**src/rtl/uvmt_cv32e40s_obi_mem_arbiter.sv**
```systemverilog
// ---------------------------------------------------------------------------
// uvmt_cv32e40s_obi_mem_arbiter
//
// Shares one OBI memory slave port between the core's instruction-fetch
// and data OBI master ports.
//
// Arbitration
//   - Round-robin between the two ports.
//   - Once an address phase is shown to memory without a grant, it is
//     locked in place until the handshake completes.
//
// Responses
//   - Responses are in order.
//   - They are routed back through a small FIFO that records the source
//     of every granted request.
//   - A response with nothing outstanding raises a sticky protocol error.
//
// Ports
//   clk_i, rst_i              clock, asynchronous active-high reset
//   instr_req_i/gnt_o/addr_i  instruction address phase (read-only)
//   instr_rvalid/rdata/err_o  instruction response phase
//   data_req/we/addr/be/wdata data address phase, data_gnt_o grant
//   data_rvalid/rdata/err_o   data response phase
//   mem_req/we/addr/be/wdata  shared memory address phase (out)
//   mem_gnt/rvalid/rdata/err  shared memory grant and response (in)
//   protocol_err_o            sticky: response seen with no outstanding txn
// ---------------------------------------------------------------------------
module uvmt_cv32e40s_obi_mem_arbiter #(
    parameter int ADDR_WIDTH      = 32,
    parameter int DATA_WIDTH      = 32,
    parameter int MAX_OUTSTANDING = 4
) (
    input  logic                    clk_i,
    input  logic                    rst_i,

    input  logic                    instr_req_i,
    output logic                    instr_gnt_o,
    input  logic [ADDR_WIDTH-1:0]   instr_addr_i,
    output logic                    instr_rvalid_o,
    output logic [DATA_WIDTH-1:0]   instr_rdata_o,
    output logic                    instr_err_o,

    input  logic                    data_req_i,
    input  logic                    data_we_i,
    output logic                    data_gnt_o,
    input  logic [ADDR_WIDTH-1:0]   data_addr_i,
    input  logic [DATA_WIDTH/8-1:0] data_be_i,
    input  logic [DATA_WIDTH-1:0]   data_wdata_i,
    output logic                    data_rvalid_o,
    output logic [DATA_WIDTH-1:0]   data_rdata_o,
    output logic                    data_err_o,

    output logic                    mem_req_o,
    output logic                    mem_we_o,
    output logic [ADDR_WIDTH-1:0]   mem_addr_o,
    output logic [DATA_WIDTH/8-1:0] mem_be_o,
    output logic [DATA_WIDTH-1:0]   mem_wdata_o,
    input  logic                    mem_gnt_i,
    input  logic                    mem_rvalid_i,
    input  logic [DATA_WIDTH-1:0]   mem_rdata_i,
    input  logic                    mem_err_i,

    output logic                    protocol_err_o
);

    localparam int BE_WIDTH = DATA_WIDTH / 8;
    localparam int PTR_W    = $clog2(MAX_OUTSTANDING);
    localparam int CNT_W    = PTR_W + 1;
    localparam logic [CNT_W-1:0] FULL_COUNT = CNT_W'(MAX_OUTSTANDING);

    typedef enum logic {
        SRC_INSTR = 1'b0,
        SRC_DATA  = 1'b1
    } src_e;

    // The arbiter is open until a request is shown without a grant.
    // It then holds that request until the handshake completes.
    typedef enum logic {
        ST_OPEN   = 1'b0,
        ST_LOCKED = 1'b1
    } arb_state_e;

    arb_state_e             state_reg, state_next;
    src_e                   lock_src_reg, lock_src_next;
    src_e                   last_src_reg, last_src_next;
    logic [CNT_W-1:0]       count_reg, count_next;
    logic [PTR_W-1:0]       wr_ptr_reg, wr_ptr_next;
    logic [PTR_W-1:0]       rd_ptr_reg, rd_ptr_next;
    logic                   protocol_err_reg, protocol_err_next;

    src_e                   fifo_mem [MAX_OUTSTANDING];
    src_e                   head_src;

    src_e                   sel;
    logic                   sel_req;
    logic                   room;
    logic                   handshake;
    logic                   pop;
    logic                   stray_rsp;

    // -----------------------------------------------------------------------
    // Source selection
    // -----------------------------------------------------------------------
    // When both ports request, the one not served last wins. The same rule
    // also applies when neither requests, so that the address mux is
    // always driven from a defined source.
    always_comb begin
        sel = SRC_INSTR;
        if (state_reg == ST_LOCKED) begin
            sel = lock_src_reg;
        end else if (instr_req_i && !data_req_i) begin
            sel = SRC_INSTR;
        end else if (data_req_i && !instr_req_i) begin
            sel = SRC_DATA;
        end else begin
            sel = (last_src_reg == SRC_INSTR) ? SRC_DATA : SRC_INSTR;
        end
    end

    assign sel_req = (sel == SRC_DATA) ? data_req_i : instr_req_i;

    // A response in the current cycle frees a slot at the same clock edge
    // that a new grant would fill one. The memory may therefore be offered
    // a request while the FIFO is full, provided a pop is happening.
    // The head is read before the new entry overwrites that slot.
    assign pop       = mem_rvalid_i && (count_reg != '0);
    assign stray_rsp = mem_rvalid_i && (count_reg == '0);
    assign room      = (count_reg != FULL_COUNT) || pop;

    assign mem_req_o   = sel_req && room;
    assign handshake   = mem_req_o && mem_gnt_i;
    assign instr_gnt_o = handshake && (sel == SRC_INSTR);
    assign data_gnt_o  = handshake && (sel == SRC_DATA);

    // -----------------------------------------------------------------------
    // Address-phase mux
    // -----------------------------------------------------------------------
    // The instruction port is read-only, so it presents a full-word read.
    assign mem_we_o   = (sel == SRC_DATA) ? data_we_i : 1'b0;
    assign mem_addr_o = (sel == SRC_DATA) ? data_addr_i : instr_addr_i;

    genvar gi;
    generate
        for (gi = 0; gi < BE_WIDTH; gi++) begin : g_lane
            assign mem_be_o[gi]          = (sel == SRC_DATA) ? data_be_i[gi] : 1'b1;
            assign mem_wdata_o[gi*8 +: 8] = (sel == SRC_DATA) ? data_wdata_i[gi*8 +: 8] : 8'h00;
        end
    endgenerate

    // -----------------------------------------------------------------------
    // Response routing
    // -----------------------------------------------------------------------
    assign head_src = fifo_mem[rd_ptr_reg];

    assign instr_rvalid_o = pop && (head_src == SRC_INSTR);
    assign data_rvalid_o  = pop && (head_src == SRC_DATA);
    assign instr_rdata_o  = instr_rvalid_o ? mem_rdata_i : '0;
    assign data_rdata_o   = data_rvalid_o  ? mem_rdata_i : '0;
    assign instr_err_o    = instr_rvalid_o && mem_err_i;
    assign data_err_o     = data_rvalid_o  && mem_err_i;

    assign protocol_err_o = protocol_err_reg;

    // -----------------------------------------------------------------------
    // Lock FSM and bookkeeping: next-state
    // -----------------------------------------------------------------------
    always_comb begin
        state_next        = state_reg;
        lock_src_next     = lock_src_reg;
        last_src_next     = last_src_reg;
        count_next        = count_reg;
        wr_ptr_next       = wr_ptr_reg;
        rd_ptr_next       = rd_ptr_reg;
        protocol_err_next = protocol_err_reg;

        case (state_reg)
            ST_OPEN: begin
                if (mem_req_o && !mem_gnt_i) begin
                    state_next    = ST_LOCKED;
                    lock_src_next = sel;
                end
            end
            ST_LOCKED: begin
                if (handshake) begin
                    state_next = ST_OPEN;
                end
            end
            default: begin
                state_next = ST_OPEN;
            end
        endcase

        if (handshake) begin
            last_src_next = sel;
            wr_ptr_next   = wr_ptr_reg + 1'b1;
        end

        if (pop) begin
            rd_ptr_next = rd_ptr_reg + 1'b1;
        end

        case ({handshake, pop})
            2'b10:   count_next = count_reg + 1'b1;
            2'b01:   count_next = count_reg - 1'b1;
            default: count_next = count_reg;
        endcase

        if (stray_rsp) begin
            protocol_err_next = 1'b1;
        end
    end

    // -----------------------------------------------------------------------
    // State registers
    // -----------------------------------------------------------------------
    // last_src resets to data, so the instruction port wins the first tie.
    always_ff @(posedge clk_i or posedge rst_i) begin
        if (rst_i) begin
            state_reg        <= ST_OPEN;
            lock_src_reg     <= SRC_INSTR;
            last_src_reg     <= SRC_DATA;
            count_reg        <= '0;
            wr_ptr_reg       <= '0;
            rd_ptr_reg       <= '0;
            protocol_err_reg <= 1'b0;
        end else begin
            state_reg        <= state_next;
            lock_src_reg     <= lock_src_next;
            last_src_reg     <= last_src_next;
            count_reg        <= count_next;
            wr_ptr_reg       <= wr_ptr_next;
            rd_ptr_reg       <= rd_ptr_next;
            protocol_err_reg <= protocol_err_next;
        end
    end

    // FIFO storage. It needs no reset: an entry is only read after it has
    // been written, and a reset also clears the pointers and the count.
    always_ff @(posedge clk_i) begin
        if (handshake) begin
            fifo_mem[wr_ptr_reg] <= sel;
        end
    end

endmodule

```
**config.mk**
```make
export PLATFORM = ihp-sg13g2
export DESIGN_NAME = uvmt_cv32e40s_obi_mem_arbiter
export DESIGN_NICKNAME = d
export VERILOG_FILES = /design/src/rtl/uvmt_cv32e40s_obi_mem_arbiter.sv
export SDC_FILE = /design/constraint.sdc
export NUM_CORES = 1
export LEC_CHECK = 0
export ABC_AREA = 0
export BUFFER_PORTS_ARGS = -buffer_cell sg13g2_buf_2
export CORE_MARGIN = 35
export CORE_UTILIZATION = 38
export DETAILED_ROUTE_END_ITERATION = 16
export GPL_ROUTABILITY_DRIVEN = 0
export PLACE_DENSITY = 0.95
export SKIP_CTS_REPAIR_TIMING = 1
export SYNTH_ARGS = -nofsm -noshare
export SYNTH_HDL_FRONTEND = slang
export SYNTH_SLANG_ARGS = --single-unit
```
**constraint.sdc**
```tcl
create_clock -name clk_i -period 1.9 [get_ports clk_i]
set_input_delay 0.19 -clock clk_i [delete_from_list [all_inputs] [get_ports clk_i]]
set_output_delay 0.19 -clock clk_i [all_outputs]
set_load 0.03 [all_outputs]
```
Word level (Yosys, flattened, before mapping)
Memories as Yosys holds them, arrays and structs flattened.
Cells that the tools add are included.
- bits in registers: 11
- bits in latches: 0
- memory bits (writable): 4
- ROM bits: 0
- bits of input ports: 140
- output and inout port bits: 141
- word-level logic and storage cells: 62
- memories: 1
- $add $sub $neg: 4
- multiply operators: 0
- div/mod/pow operators: 0
- magnitude comparators: 0
- equality and inequality tests: 3
- shift-type cells: 0
- mux-type cells: 23
- bitwise gates (word level): 3
- reduce and logical (&&, ||, !) cells: 21
- memories (name ; words ; width ; rd ports ; clocked after memory_dff ; wr ports ; RTL line ; source):
    fifo_mem ; 4 ; 1 ; 1 ; 0 ; 1 ; 91 ; src_e fifo_mem [MAX_OUTSTANDING];
- operators with widths (operator ; number):
    $mux W32 ; 3
    $mux W8 ; 4
    $mux W1 ; 14
    $logic_and A1 B1 Y1 ; 13
    $pmux W3 S2 ; 1
    $add A2 B1 Y2 const B ; 2
    $add A3 B1 Y3 const B ; 1
    $logic_not A1 Y1 ; 3
    $logic_not A3 Y1 ; 1
    $ne A3 B3 Y1 const B ; 1
    $not A1 Y1 ; 3
    $reduce_bool A3 Y1 ; 1
    $sub A3 B1 Y3 const B ; 1
    $eq A2 B1 Y1 const B ; 1
    $eq A2 B2 Y1 const B ; 1
    $pmux W1 S2 ; 1
    $reduce_and A2 Y1 ; 1
    $reduce_bool A2 Y1 ; 1
    $logic_or A1 B1 Y1 ; 1

Logic depth before layout (Yosys ltp)
Gate-level depths: netlist (run 1).
- depth in word-level cells: 10
- mapped depth: 7
- mapped depth without buffers: 4

Worst setup path after synthesis (run 1)
No wires, ideal clock.
- path kind: input -> output
- from: in data_req_i
- to: out instr_gnt_o
- arrival time: 0.968 ns
- data required time: 1.710 ns
- slack: 0.742 ns
- stages: 7
- cell sequence: nand2b_1 a21o_1 mux2_2 buf_8 buf_16 buf_8 nor2_1
- word-level cells in the longest chain between the ends: 8
- RTL lines (item ; RTL line ; source):
    from (decl) ; 43 ; input logic data_req_i,
    $logic_and A1 B1 Y1 or $logic_not A1 Y1 (tied branches) ; 113, 111 ;
    $mux W1 or $logic_and A1 B1 Y1 (tied branches) ; 113, 111 ;
    $mux W1 ; 111 ; end else if (instr_req_i && !data_req_i) begin
    $mux W1 ; 109 ; if (state_reg == ST_LOCKED) begin
    $mux W1 ; 120 ; assign sel_req = (sel == SRC_DATA) ? data_req_i : instr_req_i;
    $logic_and A1 B1 Y1 ; 130 ; assign mem_req_o = sel_req && room;
    $logic_and A1 B1 Y1 ; 131 ; assign handshake = mem_req_o && mem_gnt_i;
    $logic_and A1 B1 Y1 * ; 132 ; assign instr_gnt_o = handshake && (sel == SRC_INSTR);
    to (decl) ; 37 ; output logic instr_gnt_o,
Every way passes the cells marked *; elsewhere a longest branch is shown, timed or not.

Final worst setup path (run 1)
- from: reg count_reg[1]
- to: out instr_rdata_o[3]
- word-level cells in the longest chain between the ends: 4
- RTL lines (item ; RTL line ; source):
    from (decl) ; 86 ; logic [CNT_W-1:0] count_reg, count_next;
    from (signal assigned) ; 230 ; count_reg <= count_next;
    $reduce_bool A3 Y1 ; 126 ; assign pop = mem_rvalid_i && (count_reg != '0);
    $logic_and A1 B1 Y1 ; 126 ;
    $logic_and A1 B1 Y1 ; 155 ; assign instr_rvalid_o = pop && (head_src == SRC_INSTR);
    $mux W32 ; 157 ; assign instr_rdata_o = instr_rvalid_o ? mem_rdata_i : '0;
    to (decl) ; 40 ; output logic [DATA_WIDTH-1:0] instr_rdata_o,
No other way between the ends.

==> results.py, run 1 <==
metrics = {
    "logic_synthesis": {
        "synth_simple_gate_area_frac": 0.374,
        "ys_types": 31,
        "synth_area_um2": 3440,
        "ys_ff_latch": 15,
        "ys_seq_area_frac": 0.213,
        "synthTopCellsByCount": "101 x and2_1, 22 x mux2_2, 16 x mux2_1",
        "synth_ff_type": "dfrbpq_1",
        "synth_area_leaders": "and2_1 27%, dfrbpq_1 21%, mux2_2 13%",
        "synthCells": 237,
        "muxShareOfSynthArea": 0.223,
        "synthXorXnorAreaFrac": 0.0211,
        "yosysWarnings": 1,
        "synth_compound_area_frac": 0.0411,
        "post-synth-top-area-fraction": 0.266,
        "synth.avg_cell_area_um2": 14.5,
        "yosysTopAreaCell": "and2_1",
        "synth_most_common_cell": "and2_1",
        "synth_comb_area_leader": "simple AND/OR/NAND/NOR gates",
    },
    "layout": {
        "fin_util": 0.682,
        "largest_register_ffs": 4,
        "layout.nets": 676,
        "drive_above_1_share": 0.581,
        "synthToLayoutAreaGrowth_pct": 70.8,
        "diodes": 0,
    },
    "worst_setup_path": {
        "reg2reg_from": "count_reg[1]",
        "endpoint_kind": "primary output",
        "crit_end": "instr_rdata_o[3]",
        "start_kind": "flop",
        "timing.rr.end": "fifo_mem[1]",
        "r2r_setup_slack_ps": 780,
        "reg2reg_depth": 5,
        "crit_fanout": 8,
        "crit_start": "count_reg[1]",
        "crit_required_ps": 1710,
        "crit_type": "reg -> out",
        "cp_data_arrival_time_ps": 1470,
    },
    "timing": {
        "worst_pin_slew_ps": 278,
        "drv_fanout": 0,
        "min_period_over_period": 0.875,
        "setup_viol": 0,
        "finClkSkew_ps": 3.46,
        "hold_viol": 0,
        "max_freq_mhz": 601,
        "max_slew_margin": 0.889,
        "rsz0062_at_grt": "false",
        "fin_crit_ps": 1660,
        "drv_slew": 0,
        "timing.setup.tns_ps": 0,
    },
    "global_route": {
        "grt-ovfl-total": 0,
        "grt_pass1_vias": 2620,
        "grtUsageTotal": 0.0921,
        "antenna_found_initial": 0,
        "grt_pass1_wl_mm": 25.2,
        "grt_max_degree": 9,
    },
    "clock_tree": {
        "tritoncts": "built",
        "cts_made_buffers": 5,
        "path_clk_slew_ps": 30,
        "clock_sinks": 15,
        "cts-root-buf": "buf_4",
        "cts_buffer_depth": 2,
        "clock_latency_ps": 180,
        "htree_num_levels": 2,
    },
    "drt": {
        "dr_wl_metal3_mm": 10.3,
        "first_pass_iters": 4,
        "metal4_wirelength_um": 285,
        "wl_per_cell_um": 38.2,
        "drc": 0,
        "drt-total-wl_mm": 20.4,
        "routed_via_density": 5.10,
        "ant_nets": 0,
        "routed-via-count": 2726,
        "wl_metal2_mm": 9.84,
        "drtIter0Drc": 144,
    },
    "die": {
        "start_util": 0.399,
        "die-area_um2": 27300,
        "ioPinCount": 281,
        "rows": 24,
        "die_y_um": 165,
        "taps": 0,
        "die_w_um": 165,
        "core_um2": 8620,
    },
    "power_and_ir_drop": {
        "irDropWorstVdd_uv": 3590,
        "finalPower_mw": 3.58,
        "leakagePower_nw": 222,
        "power_density_nw_per_um2": 609,
    },
    "min_path": {
        "hp-class": "in -> reg",
    },
    "job": {
        "drv_cap": 0,
    },
    "placement": {
        "io_buffers": 280,
        "hpwl_mm": 19.1,
    },
    "run_status": {
        "outcome": "completed",
    },
}
## power breakdown
part	switching, mW	internal, mW
combinational	1.62	1.11
clock	0.0689	0.0977
sequential	0.0763	0.604
total	1.77	1.82
## layout make-up
| type | count | area [um^2] |
|---|---|---|
| tie cells | 4 | 29.0 |
| clock buffers | 5 | 72.6 |
| fillers | 451 | 2740 |
| multi-input cells | 197 | 2270 |
| flip-flops and latches | 15 | 735 |
| inverters | 7 | 38.1 |
| clock inverters | 1 | 5.44 |
| repair buffers | 306 | 2730 |
## critical path, cell delays in order (launching register included)
cell and delay, ps:
dfrbpq_1 260, or3_2 160, nand2_1 140, nor2_2 170
buf_1 150, buf_1 170, and2_1 120, buf_2 130
## routing by layer
metal,GRT usage,vias to the layer above,part of all wire
Metal1,-,1384,-
Metal2,0.204,1266,0.48
Metal3,0.168,74,0.50
Metal4,0,2,0.014
Metal5,0,-,0.00015
## worst min-delay path by stage
stage	to	start	slack (ps)	cells after the start
after floorplan	rd_ptr_reg[1]	rd_ptr_reg[1]	270	1
after global placement	protocol_err_o	protocol_err_o	270	2
after detailed placement	protocol_err_o	protocol_err_o	280	2
after CTS	rd_ptr_reg[1]	mem_rvalid_i	260	3
after global routing	state_reg	rst_i	270	2
final	rd_ptr_reg[1]	mem_rvalid_i	270	3
## cell usage in the layout, fill, tap and decap left out, drive strengths merged
master and instances:
a21o 2, a21oi 4, a22oi 1, and2 101
and3 1, buf 311, dfrbpq 15, inv 8
mux2 38, mux4 1, nand2 5, nand2b 6
nand3 3, nand3b 1, nand4 5, nor2 4
nor2b 5, nor3 3, nor4 2, o21ai 7
or3 1, or4 2, tiehi 4, xnor2 5
## kinds of logic after synthesis
family	after synthesis
AO/OA/AOI/OAI	14
XOR/XNOR	5
AND/OR/NAND/NOR	139
buffers and inverters	24
other	1
multiplexers	39
flip-flops	15
## stage by stage
stage / area, um^2 / setup WS (ps) / cells / hold slack, ps
finish: 5880 / 237 / 535 / 270
floorplan: 3460 / 742 / 240 / 268
CTS: 5880 / 231 / 535 / 263
global placement: 5800 / 462 / 529 / 271
global route: 5880 / 127 / 535 / 270
detailed placement: 5800 / 387 / 529 / 280
Note: power is estimated with default switching activity, not from simulation.
==> run 2: changes to the inputs <==
==> constraint.sdc (replaced) <==
create_clock -name clk_i -period 1.9 [get_ports clk_i]
set_input_delay 0 -clock clk_i [delete_from_list [all_inputs] [get_ports clk_i]]
set_output_delay 0 -clock clk_i [all_outputs]
set_load 0.03 [all_outputs]
==> run 2 against run 1 <==
- critical path depth did not move
- global-route usage rose by 0.092 points
- non-clock buffer count fell by 2
- cell count fell by 0.37%
- clock-buffer cell count did not move
- die area did not move
- final area fell by 0.25%
- critical path type unchanged
- highest routed layer is now Metal4
- register-to-register slack improved by 30 ps
- via count rose by 0.44%
- total power barely moved
- combinational power barely moved
==> results.py, run 2 (same netlist as run 1, synthesis figures left out) <==
metrics = {
    "die": {
        "start_util": 0.399,
        "rows": 24,
        "taps": 0,
        "core_um2": 8620,
        "die-area_um2": 27300,
        "die_w_um": 165,
        "ioPinCount": 281,
        "die_y_um": 165,
    },
    "timing": {
        "min_period_over_period": 0.765,
        "drv_slew": 0,
        "finClkSkew_ps": 4.48,
        "max_slew_margin": 0.906,
        "drv_fanout": 0,
        "fin_crit_ps": 1450,
        "timing.setup.tns_ps": 0,
        "max_freq_mhz": 688,
        "setup_viol": 0,
        "worst_pin_slew_ps": 236,
        "rsz0062_at_grt": "false",
        "setup_slack_ps": 447,
        "hold_viol": 0,
    },
    "clock_tree": {
        "cts_made_buffers": 5,
        "cts_buffer_depth": 2,
        "clock_sinks": 15,
        "cts-root-buf": "buf_4",
        "clock_latency_ps": 180,
        "tritoncts": "built",
        "path_clk_slew_ps": 40,
        "htree_num_levels": 2,
    },
    "global_route": {
        "grt-ovfl-total": 0,
        "grt_pass1_wl_mm": 25.4,
        "grt_max_degree": 9,
        "grt_pass1_vias": 2737,
        "antenna_found_initial": 0,
        "grtUsageTotal": 0.0930,
    },
    "drt": {
        "drc": 0,
        "routed-via-count": 2738,
        "drtIter0Drc": 185,
        "routed_via_density": 5.14,
        "wl_metal2_mm": 9.86,
        "dr_wl_metal3_mm": 10.3,
        "first_pass_iters": 4,
        "drt-total-wl_mm": 20.4,
        "ant_nets": 0,
        "metal4_wirelength_um": 279,
        "wl_per_cell_um": 38.3,
    },
    "placement": {
        "hpwl_mm": 19.0,
        "pre_cts_slack_ps": 649,
        "io_buffers": 280,
    },
    "worst_setup_path": {
        "start_kind": "flop",
        "crit_fanout": 8,
        "cp_common_cell": "buf_1",
        "cp_data_arrival_time_ps": 1450,
        "crit_chain": "or3_2 > nand2_1 > nor2b_1 > buf_1 > buf_1 > and2_1 > buf_2",
        "crit_slowest_cell": "dfrbpq_1",
        "max_stage_delay_ps": 250,
        "crit_required_ps": 1900,
        "endpoint_kind": "primary output",
        "crit_type": "reg -> out",
    },
    "min_path": {
        "hp-class": "in -> reg",
    },
    "layout": {
        "final_common_cell": "buf_2",
        "diodes": 0,
        "fillCellCount": 462,
        "mostFrequentLayoutCells": "280 x buf_2, 101 x and2_1, 24 x buf_1",
        "largest_register_ffs": 4,
        "layout.nets": 674,
        "drive_above_1_share": 0.583,
        "synthToLayoutAreaGrowth_pct": 70.4,
    },
    "run_status": {
        "outcome": "completed",
    },
    "power_and_ir_drop": {
        "power_density_nw_per_um2": 611,
        "irDropWorstVdd_uv": 8330,
        "leakagePower_nw": 219,
    },
    "job": {
        "drv_cap": 0,
    },
}
==> run 2: cell types whose count changed in the layout (fill, tap and decap cells not counted), sizes merged <==
cell | previous run | this run
buf | 311 | 309
==> run 2: critical path: cells and delay by family (launching register included) <==
| family | cells | cell delay, ps |
|---|---|---|
| AND/OR/NAND/NOR | 4 | 550 |
| buffers and inverters | 3 | 480 |
| flip-flops | 1 | 250 |
==> run 2: where the power goes <==
| group | internal (mW) | total, mW | switching [mW] |
|---|---|---|---|
| sequential | 0.603 | 0.673 | 0.0697 |
| combinational | 1.11 | 2.74 | 1.63 |
| clock | 0.0978 | 0.172 | 0.0744 |
==> run 2: layout make-up <==
class / count / area, um^2 / share of cell area
repair buffers: 304 / 2710 / 0.463
multi-input cells: 197 / 2270 / 0.387
clock buffers: 5 / 72.6 / 0.0124
tie cells: 4 / 29.0 / 0.00495
flip-flops and latches: 15 / 735 / 0.125
inverters: 7 / 38.1 / 0.00650
clock inverters: 1 / 5.44 / 0.000928
==> run 2: per-layer routing <==
metal,share of wire,up-vias,global-route usage
Metal1,-,1377,-
Metal2,0.48,1301,0.206
Metal3,0.50,60,0.169
Metal4,0.014,0,0
Metal5,0,-,0
==> run 2: stage by stage <==
stage	hold slack [ps]	cell area (um^2)	instances	total power, mW	util
floorplan	119	3460	240	2.72	-
global placement	223	5790	527	3.34	0.671
detailed placement	226	5790	527	3.41	0.671
CTS	68.0	5860	533	3.59	0.680
global route	71.8	5860	533	3.75	0.680
finish	72.2	5860	533	3.58	0.680
==> run 2: final timing paths <==
kind                           startpoint  cells past startpoint               end  slack (ps)
setup / recovery             count_reg[1]                      7  data_rdata_o[11]         450
min in group asynchronous           rst_i                      2         state_reg          80
setup reg to reg             count_reg[1]                      5       fifo_mem[3]         810
hold / removal               mem_rvalid_i                      3     rd_ptr_reg[1]          70
hold reg to reg            protocol_err_o                      2    protocol_err_o         290
max in group asynchronous           rst_i                      3      count_reg[2]        1510
